<file path="config.mk">
export PLATFORM = asap7
export DESIGN_NAME = data_mem_ctrl
export DESIGN_NICKNAME = d
export VERILOG_FILES = /design/src/rtl/data_mem_pkg.sv /design/src/rtl/data_mem_lane.sv /design/src/rtl/data_mem_ctrl.sv
export SDC_FILE = /design/constraint.sdc
export NUM_CORES = 1
export LEC_CHECK = 0
export ABC_AREA = 1
export BUFFER_PORTS_ARGS = -buffer_cell BUFx2_ASAP7_75t_R
export CAP_MARGIN = 20
export CORE_ASPECT_RATIO = 0.75
export CORE_MARGIN = 1.5
export CORE_UTILIZATION = 50
export CORNER = TC
export CTS_BUF_LIST = BUFx8_ASAP7_75t_R
export CTS_CLUSTER_DIAMETER = 15
export DETAILED_ROUTE_END_ITERATION = 10
export GPL_ROUTABILITY_DRIVEN = 0
export PLACE_DENSITY = 0.78
export SETUP_SLACK_MARGIN = 30.0
export SLEW_MARGIN = 20
export SYNTH_ARGS = -nofsm -noshare
export SYNTH_HDL_FRONTEND = slang
export SYNTH_SLANG_ARGS = --single-unit
</file>
<file path="constraint.sdc">
# times in ps, capacitances in fF
create_clock -name clk -period 420 [get_ports clk]
set_clock_uncertainty 15 [all_clocks]
set_input_delay 21 -clock clk [delete_from_list [all_inputs] [get_ports clk]]
set_output_delay 21 -clock clk [all_outputs]
set_load 2 [all_outputs]
</file>
<file path="src/rtl/data_mem_pkg.sv">
// -----------------------------------------------------------------------------
// data_mem_pkg
// Shared definitions for the data memory controller:
//   - data word width and lane count
//   - access size encodings carried on req_size
//   - controller state enum (INIT sweep / RUN)
//   - load extension helper used by the lane logic
// -----------------------------------------------------------------------------
package data_mem_pkg;

    localparam int WORD_W = 32;
    localparam int LANES  = 4;

    localparam logic [1:0] SZ_BYTE    = 2'b00;
    localparam logic [1:0] SZ_HALF    = 2'b01;
    localparam logic [1:0] SZ_WORD    = 2'b10;
    localparam logic [1:0] SZ_ILLEGAL = 2'b11;

    typedef enum logic [0:0] {
        INIT = 1'b0,
        RUN  = 1'b1
    } state_e;

    // Sign- or zero-extend an LSB-aligned load value to a full word.
    // Word loads pass through untouched; the illegal size yields 0.
    function automatic logic [WORD_W-1:0] extend_load(
        input logic [WORD_W-1:0] raw,
        input logic [1:0]        size,
        input logic              is_unsigned
    );
        logic [WORD_W-1:0] res;
        case (size)
            SZ_BYTE: res = {{24{~is_unsigned & raw[7]}}, raw[7:0]};
            SZ_HALF: res = {{16{~is_unsigned & raw[15]}}, raw[15:0]};
            SZ_WORD: res = raw;
            default: res = {WORD_W{1'b0}};
        endcase
        return res;
    endfunction

endpackage

</file>
<file path="src/rtl/data_mem_lane.sv">
// -----------------------------------------------------------------------------
// data_mem_lane
// Combinational byte-lane steering for the data memory.
// Ports:
//   size        in  2   access size (SZ_BYTE/SZ_HALF/SZ_WORD/SZ_ILLEGAL)
//   offset      in  2   byte offset inside the word (addr[1:0])
//   wdata       in  32  right-aligned store data
//   rword       in  32  raw memory word being loaded
//   is_unsigned in  1   zero-extend (1) or sign-extend (0) sub-word loads
//   be          out 4   per-lane write enable
//   wword       out 32  store data replicated onto its target lanes
//   rdata       out 32  selected lanes shifted to LSBs and extended
// -----------------------------------------------------------------------------
module data_mem_lane
    import data_mem_pkg::*;
(
    input  logic [1:0]        size,
    input  logic [1:0]        offset,
    input  logic [WORD_W-1:0] wdata,
    input  logic [WORD_W-1:0] rword,
    input  logic              is_unsigned,
    output logic [LANES-1:0]  be,
    output logic [WORD_W-1:0] wword,
    output logic [WORD_W-1:0] rdata
);

    logic [4:0]        shamt_s;
    logic [WORD_W-1:0] shifted_s;

    // Store steering: replicate the data across the word so every enabled
    // lane already carries the right byte, then pick lanes by size/offset.
    always_comb begin
        be    = 4'b0000;
        wword = {WORD_W{1'b0}};
        case (size)
            SZ_BYTE: begin
                be    = 4'b0001 << offset;
                wword = {4{wdata[7:0]}};
            end
            SZ_HALF: begin
                be    = offset[1] ? 4'b1100 : 4'b0011;
                wword = {2{wdata[15:0]}};
            end
            SZ_WORD: begin
                be    = 4'b1111;
                wword = wdata;
            end
            default: begin
                be    = 4'b0000;
                wword = {WORD_W{1'b0}};
            end
        endcase
    end

    // Load steering: a half only looks at offset[1], a word at neither bit.
    always_comb begin
        shamt_s = 5'd0;
        case (size)
            SZ_BYTE: shamt_s = {offset, 3'b000};
            SZ_HALF: shamt_s = {offset[1], 4'b0000};
            default: shamt_s = 5'd0;
        endcase
        shifted_s = rword >> shamt_s;
        rdata     = extend_load(shifted_s, size, is_unsigned);
    end

endmodule

</file>
<file path="src/rtl/data_mem_ctrl.sv">
// -----------------------------------------------------------------------------
// data_mem_ctrl
// Word-organised data memory with byte/half/word load-store, 1-cycle
// registered response and a post-reset clear sweep.
// Parameters: DEPTH (words, >= 2), ADDR_W (byte-address width),
//             CLEAR_ON_RESET (1 = zero every word after reset).
// Optional build macro: DATA_MEM_ALIGN_CHECK_EN -- flags misaligned half/word
//             accesses as errors instead of truncating the low address bits.
// Ports:
//   clk          in   clock, rising edge
//   reset        in   asynchronous active-low reset
//   req_valid    in   request present
//   req_ready    out  request accepted this cycle when high
//   req_we       in   1 store / 0 load
//   req_size     in   00 byte, 01 half, 10 word, 11 illegal
//   req_unsigned in   zero-extend loads when 1
//   req_addr     in   byte address
//   req_wdata    in   right-aligned store data
//   rsp_valid    out  one-cycle response pulse per accepted request
//   rsp_rdata    out  extended load data (0 for stores/errors/idle)
//   rsp_err      out  access rejected
//   init_done    out  clear sweep finished
// -----------------------------------------------------------------------------
module data_mem_ctrl
    import data_mem_pkg::*;
#(
    parameter int DEPTH          = 32,
    parameter int ADDR_W         = 32,
    parameter int CLEAR_ON_RESET = 1
) (
    input  logic              clk,
    input  logic              reset,
    input  logic              req_valid,
    output logic              req_ready,
    input  logic              req_we,
    input  logic [1:0]        req_size,
    input  logic              req_unsigned,
    input  logic [ADDR_W-1:0] req_addr,
    input  logic [WORD_W-1:0] req_wdata,
    output logic              rsp_valid,
    output logic [WORD_W-1:0] rsp_rdata,
    output logic              rsp_err,
    output logic              init_done
);

    localparam int                IDX_W    = (DEPTH > 1) ? $clog2(DEPTH) : 1;
    localparam logic [IDX_W-1:0]  IDX_LAST = IDX_W'(DEPTH - 1);
    localparam logic [ADDR_W-1:0] DEPTH_A  = ADDR_W'(DEPTH);

    state_e            state_r;
    state_e            state_next_s;
    logic [IDX_W-1:0]  idx_r;
    logic [IDX_W-1:0]  idx_next_s;
    logic              ready_r;
    logic              init_done_r;
    logic              rsp_valid_r;
    logic [WORD_W-1:0] rsp_rdata_r;
    logic              rsp_err_r;

    logic [WORD_W-1:0] mem_r [DEPTH];

    logic [1:0]        offset_s;
    logic [IDX_W-1:0]  mem_idx_s;
    logic              out_of_range_s;
    logic              misalign_s;
    logic              err_s;
    logic              accept_s;
    logic              store_wr_s;
    logic              init_wr_s;
    logic [WORD_W-1:0] rd_word_s;
    logic [LANES-1:0]  lane_be_s;
    logic [WORD_W-1:0] lane_wword_s;
    logic [WORD_W-1:0] ld_data_s;

    assign offset_s  = req_addr[1:0];
    assign mem_idx_s = req_addr[IDX_W+1:2];
    assign rd_word_s = mem_r[mem_idx_s];

    data_mem_lane u_lane (
        .size        (req_size),
        .offset      (offset_s),
        .wdata       (req_wdata),
        .rword       (rd_word_s),
        .is_unsigned (req_unsigned),
        .be          (lane_be_s),
        .wword       (lane_wword_s),
        .rdata       (ld_data_s)
    );

    // Request decode: accept, range/size/alignment errors, write strobes.
    always_comb begin
        accept_s       = req_valid & ready_r;
        out_of_range_s = ({2'b00, req_addr[ADDR_W-1:2]} >= DEPTH_A);
`ifdef DATA_MEM_ALIGN_CHECK_EN
        if (req_size == SZ_HALF) begin
            misalign_s = offset_s[0];
        end else if (req_size == SZ_WORD) begin
            misalign_s = (offset_s != 2'b00);
        end else begin
            misalign_s = 1'b0;
        end
`else
        misalign_s = 1'b0;
`endif
        err_s      = out_of_range_s | (req_size == SZ_ILLEGAL) | misalign_s;
        store_wr_s = accept_s & req_we & ~err_s;
        init_wr_s  = (state_r == INIT) && (CLEAR_ON_RESET != 32'sd0);
    end

    // Next-state logic for the clear sweep and steady-state operation.
    always_comb begin
        state_next_s = state_r;
        idx_next_s   = idx_r;
        case (state_r)
            INIT: begin
                if (CLEAR_ON_RESET == 32'sd0) begin
                    state_next_s = RUN;
                end else if (idx_r == IDX_LAST) begin
                    state_next_s = RUN;
                end else begin
                    idx_next_s = idx_r + IDX_W'(1);
                end
            end
            RUN: begin
                state_next_s = RUN;
            end
            default: begin
                state_next_s = INIT;
                idx_next_s   = {IDX_W{1'b0}};
            end
        endcase
    end

    // Control and response registers; responses are captured on the accept edge.
    always_ff @(posedge clk or negedge reset) begin
        if (!reset) begin
            state_r     <= INIT;
            idx_r       <= {IDX_W{1'b0}};
            ready_r     <= 1'b0;
            init_done_r <= 1'b0;
            rsp_valid_r <= 1'b0;
            rsp_rdata_r <= {WORD_W{1'b0}};
            rsp_err_r   <= 1'b0;
        end else begin
            state_r     <= state_next_s;
            idx_r       <= idx_next_s;
            ready_r     <= (state_next_s == RUN);
            init_done_r <= (state_next_s == RUN);
            rsp_valid_r <= accept_s;
            rsp_err_r   <= accept_s & err_s;
            if (accept_s && !err_s && !req_we) begin
                rsp_rdata_r <= ld_data_s;
            end else begin
                rsp_rdata_r <= {WORD_W{1'b0}};
            end
        end
    end

    // Storage array: the sweep clears whole words, stores touch enabled lanes.
    // Stores need ready_r, which reset forces low, so none land during reset.
    always_ff @(posedge clk) begin
        if (init_wr_s) begin
            mem_r[idx_r] <= {WORD_W{1'b0}};
        end else if (store_wr_s) begin
            for (int l = 0; l < LANES; l++) begin
                if (lane_be_s[l]) begin
                    mem_r[mem_idx_s][l*8 +: 8] <= lane_wword_s[l*8 +: 8];
                end
            end
        end
    end

    assign req_ready = ready_r;
    assign init_done = init_done_r;
    assign rsp_valid = rsp_valid_r;
    assign rsp_rdata = rsp_rdata_r;
    assign rsp_err   = rsp_err_r;

endmodule

</file>
==> out/metrics.cfg, run 1 <==
[run_status]
status=finished with violations
violations=max-slew violations, negative setup slack

[placement]
dpl_cell_area_um2=983
dp_cells=8075
dpl.hpwl_mm=17.9
io_buffers=106

[min_path]
holdPathEnd=mem_r[11][29]
min_from=req_wdata[29]
min_path_cells=6
min_path_type=input port to flip-flop

[power_and_ir_drop]
max-vdd-ir-drop_mv=3.21
p_total_uw=5740
p_leak_uw=1.06
power_density_nw_per_um2=5530

[synthesis]
syn_area_per_cell_um2=0.123
synth_seq_cells=1064
synthCells=7581
synth_cell_types=34
netlist_area_um2=930
ys_warn_count=1
yosysSeqAreaShare_pct=33.7

[cts]
cts_root_buffer=BUFx8
cts_max_path_buffers=3
clkSinkCount=1064
htreeDepth=3
numCtsBuffers=117
clkSlewWorstSetupHoldPaths_ps=16
worstSkewPairLatency_ps=111
cts_tree=done

[worst_setup_path]
regToRegEndpoint=mem_r[16][5]
cp-end-kind=flip-flop
reg2reg_depth=12
crit_required_ps=491
r2r_start=init_done
cp.arrival_ps=518
r2r_setup_slack_ps=-2
cp-start-kind=input port
crit_type=input port to flip-flop
cp_max_fo=73

[routing]
wl_mm=24.9
drtIter0Drc=1166
m2_length_mm=8.56
wl_per_cell_um=2.95
firstDrtPassIters=5
top_layer=M6
drc=0
vias=69661
wl_m3_mm=11.1
viasPerCell=8.23
dr_wl_m4_mm=4.71
ant_nets=0

[sta]
setup_violations=27
hold_violations=0
tns_ps=-102
setup_slack_ps=-27.0
rsz0062_at_grt=true
worstMarginPinSlew_ps=337
relSlewSlack_pct=-5.21
fmax_mhz=2240
period_share_pct=106
finalMaxSlewViolations=8
period_minus_slack_ps=447

[final_layout]
fin_util_pct=56.5
final_cells=8467
final_nets=8100
n_antenna_cell=0
final_layout_size_suffix_gt1_share_pct=19.2
final_area_um2=1040
syn_to_final_growth_pct=11.7

[global_routing]
grt_max_degree=74
grt_overflow=0
grt_pass1_vias=60333
grt_first_pass_wirelength_mm=36.3
grtUsageTotal_pct=13.7

[die]
rows=137
ios=107
die_w_um=52.8
die_h_um=40.3
start_util_pct=50.5
die_area_um2=2130
core_um2=1840

[run]
maxCapViolations=0

worst max path at each step:
| stage | startpoint | endpoint | slack, ps |
|---|---|---|---|
| 6_report | req_addr[2] | rsp_rdata[22] | -27 |
| 5_1_grt | init_done | mem_r[19][4] | -1 |
| 4_1_cts | init_done | mem_r[22][16] | 17 |
| 3_5_place_dp | req_addr[29] | mem_r[1][3] | -48 |
| 3_3_place_gp | req_addr[28] | mem_r[5][2] | -38 |
| 2_1_floorplan | init_done | mem_r[0][10] | -8 |
critical path: stages:
cell	delay [ps]
BUFx8	24
INVx4	30
BUFx10	38
BUFx6f	65
OA21x2	30
OAI21x1	13
AOI21x1	18
OAI21x1	17
AOI21x1	32
OAI21x1	22
AOI21x1	24
AOI21x1	17
AOI21x1	15
BUFx2	23
synth_stat cells, drive strengths merged:
cell type | instances | area (um2)
AND3 | 27 | 2.36
NAND2 | 576 | 52.0
OAI22 | 12 | 1.75
OR3 | 3 | 0.262
AO221 | 1 | 0.146
AOI221 | 2 | 0.408
AO22 | 7 | 0.919
AOI21 | 812 | 94.7
BUF | 593 | 47.6
OA21 | 270 | 27.6
AOI22 | 9 | 1.31
DFFHQN | 1024 | 299
INV | 1141 | 50.1
DFFASRHQN | 40 | 15.2
TIEHI | 1 | 0.0437
NAND3 | 202 | 36.9
OAI21 | 1453 | 169
AND2 | 21 | 1.84
XOR2 | 3 | 0.481
AOI211 | 10 | 1.75
NOR2 | 956 | 84.4
AO21 | 346 | 30.3
NOR3 | 72 | 11.8
registers in the layout (all words and copies together), names as in the netlist:
name	flops
idx_r	5
init_done	1
mem_r	1024
rsp_err	1
rsp_rdata	32
rsp_valid	1
per-stage QoR:
stage / setup slack, ps / hold WS, ps
2_1_floorplan: -7.57 / -15.2
3_3_place_gp: -38.1 / 43.1
3_5_place_dp: -47.9 / 44.5
4_1_cts: 17.2 / 0.0305
5_1_grt: -1.14 / 5.84
6_report: -27.0 / 7.26
cell families (layout without fill, tap and decap cells):
kind of cell	count (synthesis)	in the layout	synth area share (%)
DFF	1064	1064	33.7
and+or+nand+nor	1857	1857	20.4
other	1	40	0.00470
xor gates and xnor gates	3	3	0.0517
buffers and inverters	1734	2238	10.5
AOI/OAI and AO/OA	2922	2922	35.3
cell type report:
class / instances / area, um2
timing repair buffer: 883 / 106
tie: 40 / 1.75
fill: 8569 / 801
clock buffer: 148 / 25.9
sequential: 1064 / 314
tap: 343 / 10.0
multi-input combinational: 4782 / 527
inverter: 1141 / 50.8
clock inverter: 66 / 3.30
what timing repair did:
action,CTS,global route
hold buffers,85,0
gates cloned,23,6
endpoints found under the hold margin,858,0
pin swaps,74,81
setup endpoints to repair,1024,1024
setup buffers,41,23
gates resized for setup,135,56
report_power, final:
group	switching, uW	internal, uW	leakage, uW
registers	0.0844	2960	0.230
clock network	1110	1220	0.0377
logic	292	160	0.795
layout by cell type, fill, tap and decap left out, types with 25 or more instances in the layout:
cell            n
OAI21x1      1453
INVx1        1159
DFFHQNx1     1024
NOR2x1        914
AOI21x1       812
NAND2x1       498
AO21x1        346
BUFx6f        310
BUFx3         287
OA21x2        270
BUFx2         190
BUFx8         150
NAND3x1       139
NAND2x2        78
NOR3x1         68
NAND3x2        63
NOR2x2         42
DFFASRHQNx1    40
TIEHIx1        40
BUFx10         28
AND3x1         26
BUFx12f        25
layer usage:
metal | up-vias | track usage (%)
M1 | 25163 | -
M2 | 38124 | 34.0
M3 | 5825 | 25.4
M4 | 494 | 6.08
M5 | 55 | 1.53
M6 | 0 | 0.530
M7 | - | 0
No activity file was read; power rests on OpenSTA's default activity.
==> inputs of run 2 (changes only) <==
--- a/config.mk
+++ b/config.mk
@@ -8,7 +8,6 @@
 export ABC_AREA = 1
 export BUFFER_PORTS_ARGS = -buffer_cell BUFx2_ASAP7_75t_R
 export CAP_MARGIN = 20
-export CORE_ASPECT_RATIO = 0.75
 export CORE_MARGIN = 1.5
 export CORE_UTILIZATION = 50
 export CORNER = TC
==> run 2 against run 1 <==
  * The flow finishes with violations (negative setup slack)
  * Clock power rose by 6%
  * Core utilization rose by 0.74 points
  * Total power increased by 2.5%
  * Critical path depth fell by 1
  * Global-route usage fell by 0.28 points
  * Combinational power is essentially flat
  * Critical path type is now flip-flop to flip-flop
  * Sequential share of layout area fell by 0.56 points
==> out/metrics.cfg, run 2 (same netlist as run 1, synthesis figures left out) <==
[cts]
clkSinkCount=1064  ; unchanged
clkSlewWorstSetupHoldPaths_ps=16  ; about the same
worstSkewPairLatency_ps=113  ; +2 ps
cts_tree=done
htreeDepth=4  ; +1
numCtsBuffers=132  ; +13%
cts_root_buffer=BUFx8
cts_max_path_buffers=3  ; unchanged

[sta]
period_minus_slack_ps=422  ; -25.2 ps
rsz0062_at_grt=true
relSlewSlack_pct=45.1  ; +50 points
finalMaxSlewViolations=0  ; -8
setup_violations=8  ; -70%
fmax_mhz=2370  ; +6.0%
hold_violations=0  ; unchanged
worstMarginPinSlew_ps=176  ; -161 ps
holdWs_ps=13.1  ; +5.85 ps
tns_ps=-4.80  ; +97.2 ps
period_share_pct=100  ; -6.0 points
setup_slack_ps=-1.82  ; +25.2 ps

[die]
die_w_um=46.1  ; -13%
core_um2=1850  ; +0.56%
start_util_pct=50.3  ; -0.28 points
die_area_um2=2130  ; -0.12%
rows=159  ; +16%
ios=107  ; unchanged
die_h_um=46.1  ; +14%

[worst_setup_path]
cp-end-kind=flip-flop
crit_required_ps=507  ; +16 ps
crit_type=flip-flop to flip-flop
path_delay_family=simple AND/OR/NAND/NOR gates
crit_path_frequent_cell=NAND2x1
slowest_stage=DFFASRHQNx1
cp-start-kind=flip-flop
startpoint=init_done
slowest_delay_ps=69  ; +4 ps
cp.arrival_ps=509  ; -9 ps
critPathBufInv=5  ; unchanged
r2r_start=init_done
cp_max_fo=8  ; -89%
path_cells=INVx3, AND3x4, NAND3x2, NAND2x1, NAND2x1, NOR2x2, INVx3, BUFx6f, NOR2x2, BUFx6f, BUFx12f, NAND3x1, NAND2x1

[run_status]
violations=negative setup slack
status=finished with violations

[final_layout]
nFillCells=8302  ; -3.1%
syn_to_final_growth_pct=13.8
n_antenna_cell=0  ; unchanged
final_area_um2=1060  ; +1.9%
multiInputGateArea_um2=535  ; +1.5%
layout_common_cells=1453 x OAI21x1, 1166 x INVx1, 1024 x DFFHQNx1
largest_reg_flops=1024  ; unchanged
ff_latch_area_um2=314  ; unchanged
final_nets=8124  ; +0.30%
layout_commonest_cell=OAI21x1
regMostFlops=mem_r
final_layout_size_suffix_gt1_share_pct=20.4  ; +1.2 points
fin_util_pct=57.2  ; +0.74 points

[global_routing]
grt_first_pass_wirelength_mm=35.7  ; -1.8%
grtUsageTotal_pct=13.5  ; -0.28 points
grt_max_degree=60  ; -19%
grt_pass1_vias=60112  ; -0.37%
grt_overflow=0  ; unchanged

[run]
maxCapViolations=0  ; unchanged

[routing]
drc=0  ; unchanged
wl_mm=25.3  ; +1.4%
drtIter0Drc=1150  ; -1.4%
vias=69735  ; +0.11%
wl_per_cell_um=2.96  ; +0.40%
firstDrtPassIters=4  ; -1
viasPerCell=8.16  ; -0.88%
ant_nets=0  ; unchanged

[power_and_ir_drop]
max-vdd-ir-drop_mv=3.53  ; +10%
p_leak_uw=1.09  ; +3.0%
power_density_nw_per_um2=5560  ; +0.63%

[placement]
dpl_cell_area_um2=977  ; -0.64%
dpl.hpwl_mm=17.6  ; -1.9%
io_buffers=106  ; unchanged
dp_slack_ps=-18.4  ; +29.5 ps

[min_path]
min_path_type=input port to flip-flop
min_from=req_wdata[23]

[run 2: cell types whose count changed in the layout (fill, tap and decap cells not counted), moves of 9 or more]
cell and delta:
BUFx3 -15, BUFx8 +11, BUFx4f -15, NAND3x1 -34, INVx2 -9, NOR3x1 -10, BUFx12f +54, NOR2x2 +30
NOR2x1 -30, BUFx6f -28, BUFx2 +14, NAND3x2 +34, NOR3x2 +10
[run 2: worst reg2reg max path, stage by stage, from the launching register on]
cell and delay [ps]:
DFFASRHQNx1 69, INVx3 14, AND3x4 30, NAND3x2 40, NAND2x1 24, NAND2x1 33, NOR2x2 29, INVx3 20
BUFx6f 27, NOR2x2 26, BUFx6f 26, BUFx12f 18, NAND3x1 34, NAND2x1 11
[run 2: final cells by class]
class / instances / share of cell area (%)
Multi-Input combinational cell: 4782 / 50.5
Inverter: 1141 / 4.80
Timing Repair Buffer: 892 / 10.7
Sequential cell: 1064 / 29.6
Clock inverter: 76 / 0.412
Tap cell: 398 / 1.10
Clock buffer: 158 / 2.61
Tie cell: 40 / 0.165
[run 2: through the flow]
step / power (uW) / cells
final: 5890 / 8551
after global routing: 5990 / 8551
after CTS: 5870 / 8438
after detailed placement: 3490 / 8076
after global placement: 3490 / 8076
after floorplan: 3390 / 7620
[run 2: repair_timing]
| item | in CTS | in global routing |
|---|---|---|
| gates cloned | 6 | 44 |
| endpoints found under the setup margin | 1023 | 1041 |
| hold buffers | 102 | 0 |
| gates resized for setup | 73 | 284 |
| hold endpoints to repair | 942 | 0 |
| pin swaps | 88 | 291 |
| setup buffers | 20 | 69 |
[run 2: worst paths after layout]
path / end / slack, ps / cells after the start
setup reg to reg: mem_r[13][9] / -2 / 13
hold / removal: mem_r[11][23] / 13 / 8
min in group asynchronous: idx_r[3] / 13 / 7
hold reg to reg: mem_r[27][12] / 45 / 3
setup / recovery: mem_r[13][9] / -2 / 13
max in group asynchronous: rsp_rdata[20] / 282 / 8
[run 2: where the power goes]
| group | total, uW | internal (uW) | switching, uW |
|---|---|---|---|
| clock network | 2460 | 1310 | 1150 |
| registers | 2960 | 2960 | 0.0780 |
| logic | 456 | 162 | 292 |
| total | 5890 | 4440 | 1440 |
[run 2: routing by layer]
| layer | up-vias | global-route usage, % | wire [um] |
|---|---|---|---|
| M7 | - | 0 | 0 |
| M6 | 0 | 0 | 12 |
| M5 | 12 | 2.75 | 913 |
| M4 | 565 | 3.96 | 3720 |
| M3 | 5384 | 27.4 | 12500 |
| M2 | 38594 | 31.4 | 8170 |
| M1 | 25180 | - | - |
==> inputs of run 3 (changes only) <==
==> constraint.sdc (replaced) <==
# times in ps, capacitances in fF
create_clock -name clk -period 420 [get_ports clk]
set_clock_uncertainty 15 [all_clocks]
set_input_delay 21 -clock clk [delete_from_list [all_inputs] [get_ports clk]]
set_output_delay 21 -clock clk [all_outputs]
set_load 10 [all_outputs]
==> run 3 against run 2 <==
  * The run now ends clean
  * Via count is 1.7% lower
  * Total power grew 1.1%
  * Final cell count hardly changed
  * Sequential cell count unchanged
  * Combinational power is 2% lower
  * Global-route usage hardly changed
  * Clock power rose by 3%
  * Clock-buffer cell count is 10 higher
  * Sequential power about the same
  * Worst hold slack worse by 1.3 ps
  * Die area stayed put
==> out/metrics.cfg, run 3 (same netlist as run 1, synthesis figures left out) <==
[min_path]
min_path_cells=7  ; -1
min_path_type=input port to flip-flop

[sta]
setup_violations=0  ; -8
fmax_mhz=2380  ; +0.56%
period_share_pct=99.9  ; -0.56 points
holdWs_ps=11.8  ; -1.27 ps
relSlewSlack_pct=44.4  ; -0.65 points
tns_ps=0  ; +4.80 ps
rsz0062_at_grt=true
hold_violations=0  ; unchanged
finalMaxSlewViolations=0  ; unchanged
period_minus_slack_ps=419  ; -2.35 ps
worstMarginPinSlew_ps=178  ; +2.09 ps

[routing]
vias=68532  ; -1.7%
wl_m3_mm=12.1  ; -3.2%
wl_per_cell_um=2.86  ; -3.1%
m2_length_mm=8.05  ; -1.5%
firstDrtPassIters=7  ; +3
drtIter0Drc=1150  ; unchanged
top_layer=M7
drc=0  ; unchanged
ant_nets=0  ; unchanged
viasPerCell=8.01  ; -1.7%
wl_mm=24.5  ; -3.1%
dr_wl_m4_mm=3.58  ; -3.9%

[worst_setup_path]
reg2reg_depth=13  ; unchanged
cp-end-kind=flip-flop
crit_required_ps=499  ; -9 ps
cp.arrival_ps=498  ; -11 ps
cp-start-kind=flip-flop
crit_type=flip-flop to flip-flop
cp_max_fo=16  ; +8

[global_routing]
grt_max_degree=68  ; +13%
grt_pass1_vias=60235  ; +0.20%
grt_overflow=0  ; unchanged
grtUsageTotal_pct=13.4  ; -0.040 points
grt_first_pass_wirelength_mm=35.6  ; -0.27%

[final_layout]
layout_commonest_cell=OAI21x1
layout_common_cells=1453 x OAI21x1, 1153 x INVx1, 1024 x DFFHQNx1
syn_to_final_growth_pct=12.2
nFillCells=8385  ; +1.0%
largest_reg_flops=1024  ; unchanged
final_nets=8127  ; +0.037%
final_layout_size_suffix_gt1_share_pct=19.5  ; -0.85 points
n_antenna_cell=0  ; unchanged
regMostFlops=mem_r

[die]
ios=107  ; unchanged
die_w_um=46.1  ; unchanged
start_util_pct=50.3  ; unchanged
die_area_um2=2130  ; unchanged
core_um2=1850  ; unchanged
rows=159  ; unchanged
die_h_um=46.1  ; unchanged

[cts]
cts_max_path_buffers=3  ; unchanged
clkSlewWorstSetupHoldPaths_ps=17  ; about the same
cts_root_buffer=BUFx8
numCtsBuffers=131  ; -0.76%
clkSinkCount=1064  ; unchanged
htreeDepth=4  ; unchanged
worstSkewPairLatency_ps=111  ; -2 ps
cts_tree=done

[placement]
io_buffers=106  ; unchanged
dpl.hpwl_mm=17.5  ; -0.29%

[power_and_ir_drop]
p_leak_uw=1.06  ; -2.9%
power_density_nw_per_um2=5700  ; +2.5%
max-vdd-ir-drop_mv=3.71  ; +5.0%

[run_status]
status=completed

[run]
maxCapViolations=0  ; unchanged

==> run 3: changes by cell type in the layout (fill, tap and decap cells not counted), moves of 9 or more <==
cell	before	now
INVx1	1166	1153
BUFx6f	282	293
NAND2x1	493	502
NOR2x2	72	43
NOR2x1	884	913
BUFx8	161	170
NAND3x2	97	61
BUFx12f	79	36
NAND2x2	83	74
NOR3x1	58	67
BUFx4f	6	15
BUFx3	272	303
NAND3x1	105	141
NOR3x2	14	5
==> run 3: stage by stage <==
| stage | std cells | area (um2) | setup WS [ps] | utilization, % | total power (uW) |
|---|---|---|---|---|---|
| after global placement | 8114 | 979 | -39.9 | 52.9 | 3480 |
| after CTS | 8470 | 1020 | 11.7 | 55.4 | 5940 |
| final | 8552 | 1040 | 0.529 | 56.4 | 5950 |
| after global routing | 8552 | 1040 | 1.61 | 56.4 | 6050 |
| after detailed placement | 8114 | 979 | -42.9 | 52.9 | 3480 |
| after floorplan | 7620 | 937 | -24.3 | - | 3390 |
==> run 3: layer usage <==
| layer | vias to the layer above | GRT usage, % |
|---|---|---|
| M1 | 25224 | - |
| M2 | 37813 | 30.9 |
| M3 | 4986 | 27.4 |
| M4 | 493 | 4.06 |
| M5 | 14 | 3.02 |
| M6 | 2 | 0.0433 |
| M7 | - | 0.0339 |
==> run 3: worst paths after layout <==
check | from | end | slack (ps)
worst max-delay path | init_done | mem_r[14][18] | 0.5
worst min-delay path | req_wdata[23] | mem_r[12][23] | 12
worst max register to register | init_done | mem_r[14][18] | 0.5
worst min register to register | mem_r[11][26] | mem_r[11][26] | 45
max in group asynchronous | reset | init_done | 322
min in group asynchronous | reset | rsp_rdata[4] | 20
==> run 3: power by group <==
part	internal, uW	total (uW)	switching, uW
combinational	161	448	286
clock	1390	2540	1150
sequential	2960	2960	0.0963
==> run 3: area by class of cell <==
cell class | count | area (um2) | area share (%)
multi-input combinational | 4782 | 527 | 50.5
sequential | 1064 | 314 | 30.1
timing repair buffer | 896 | 105 | 10.1
inverter | 1141 | 50.8 | 4.87
clock buffer | 168 | 29.4 | 2.82
tap | 398 | 11.6 | 1.11
clock inverter | 63 | 3.95 | 0.379
tie | 40 | 1.75 | 0.168
==> run 3: repair_timing <==
action	4_1_cts	5_1_grt
gates cloned	6	20
resized for setup	61	158
setup buffers	15	62
hold endpoints to repair	1022	0
setup endpoints to repair	1024	1024
pin swaps	24	74
hold buffers	104	0
==> run 3: critical path, stage by stage, from the launching register on <==
cell	delay (ps)
DFFASRHQNx1	71
INVx4	13
AND3x4	30
NAND3x2	27
BUFx6f	26
NAND2x2	10
BUFx6f	19
AOI21x1	24
INVx3	27
BUFx6f	26
NOR2x2	20
BUFx12f	26
NAND3x1	19
NAND2x1	18
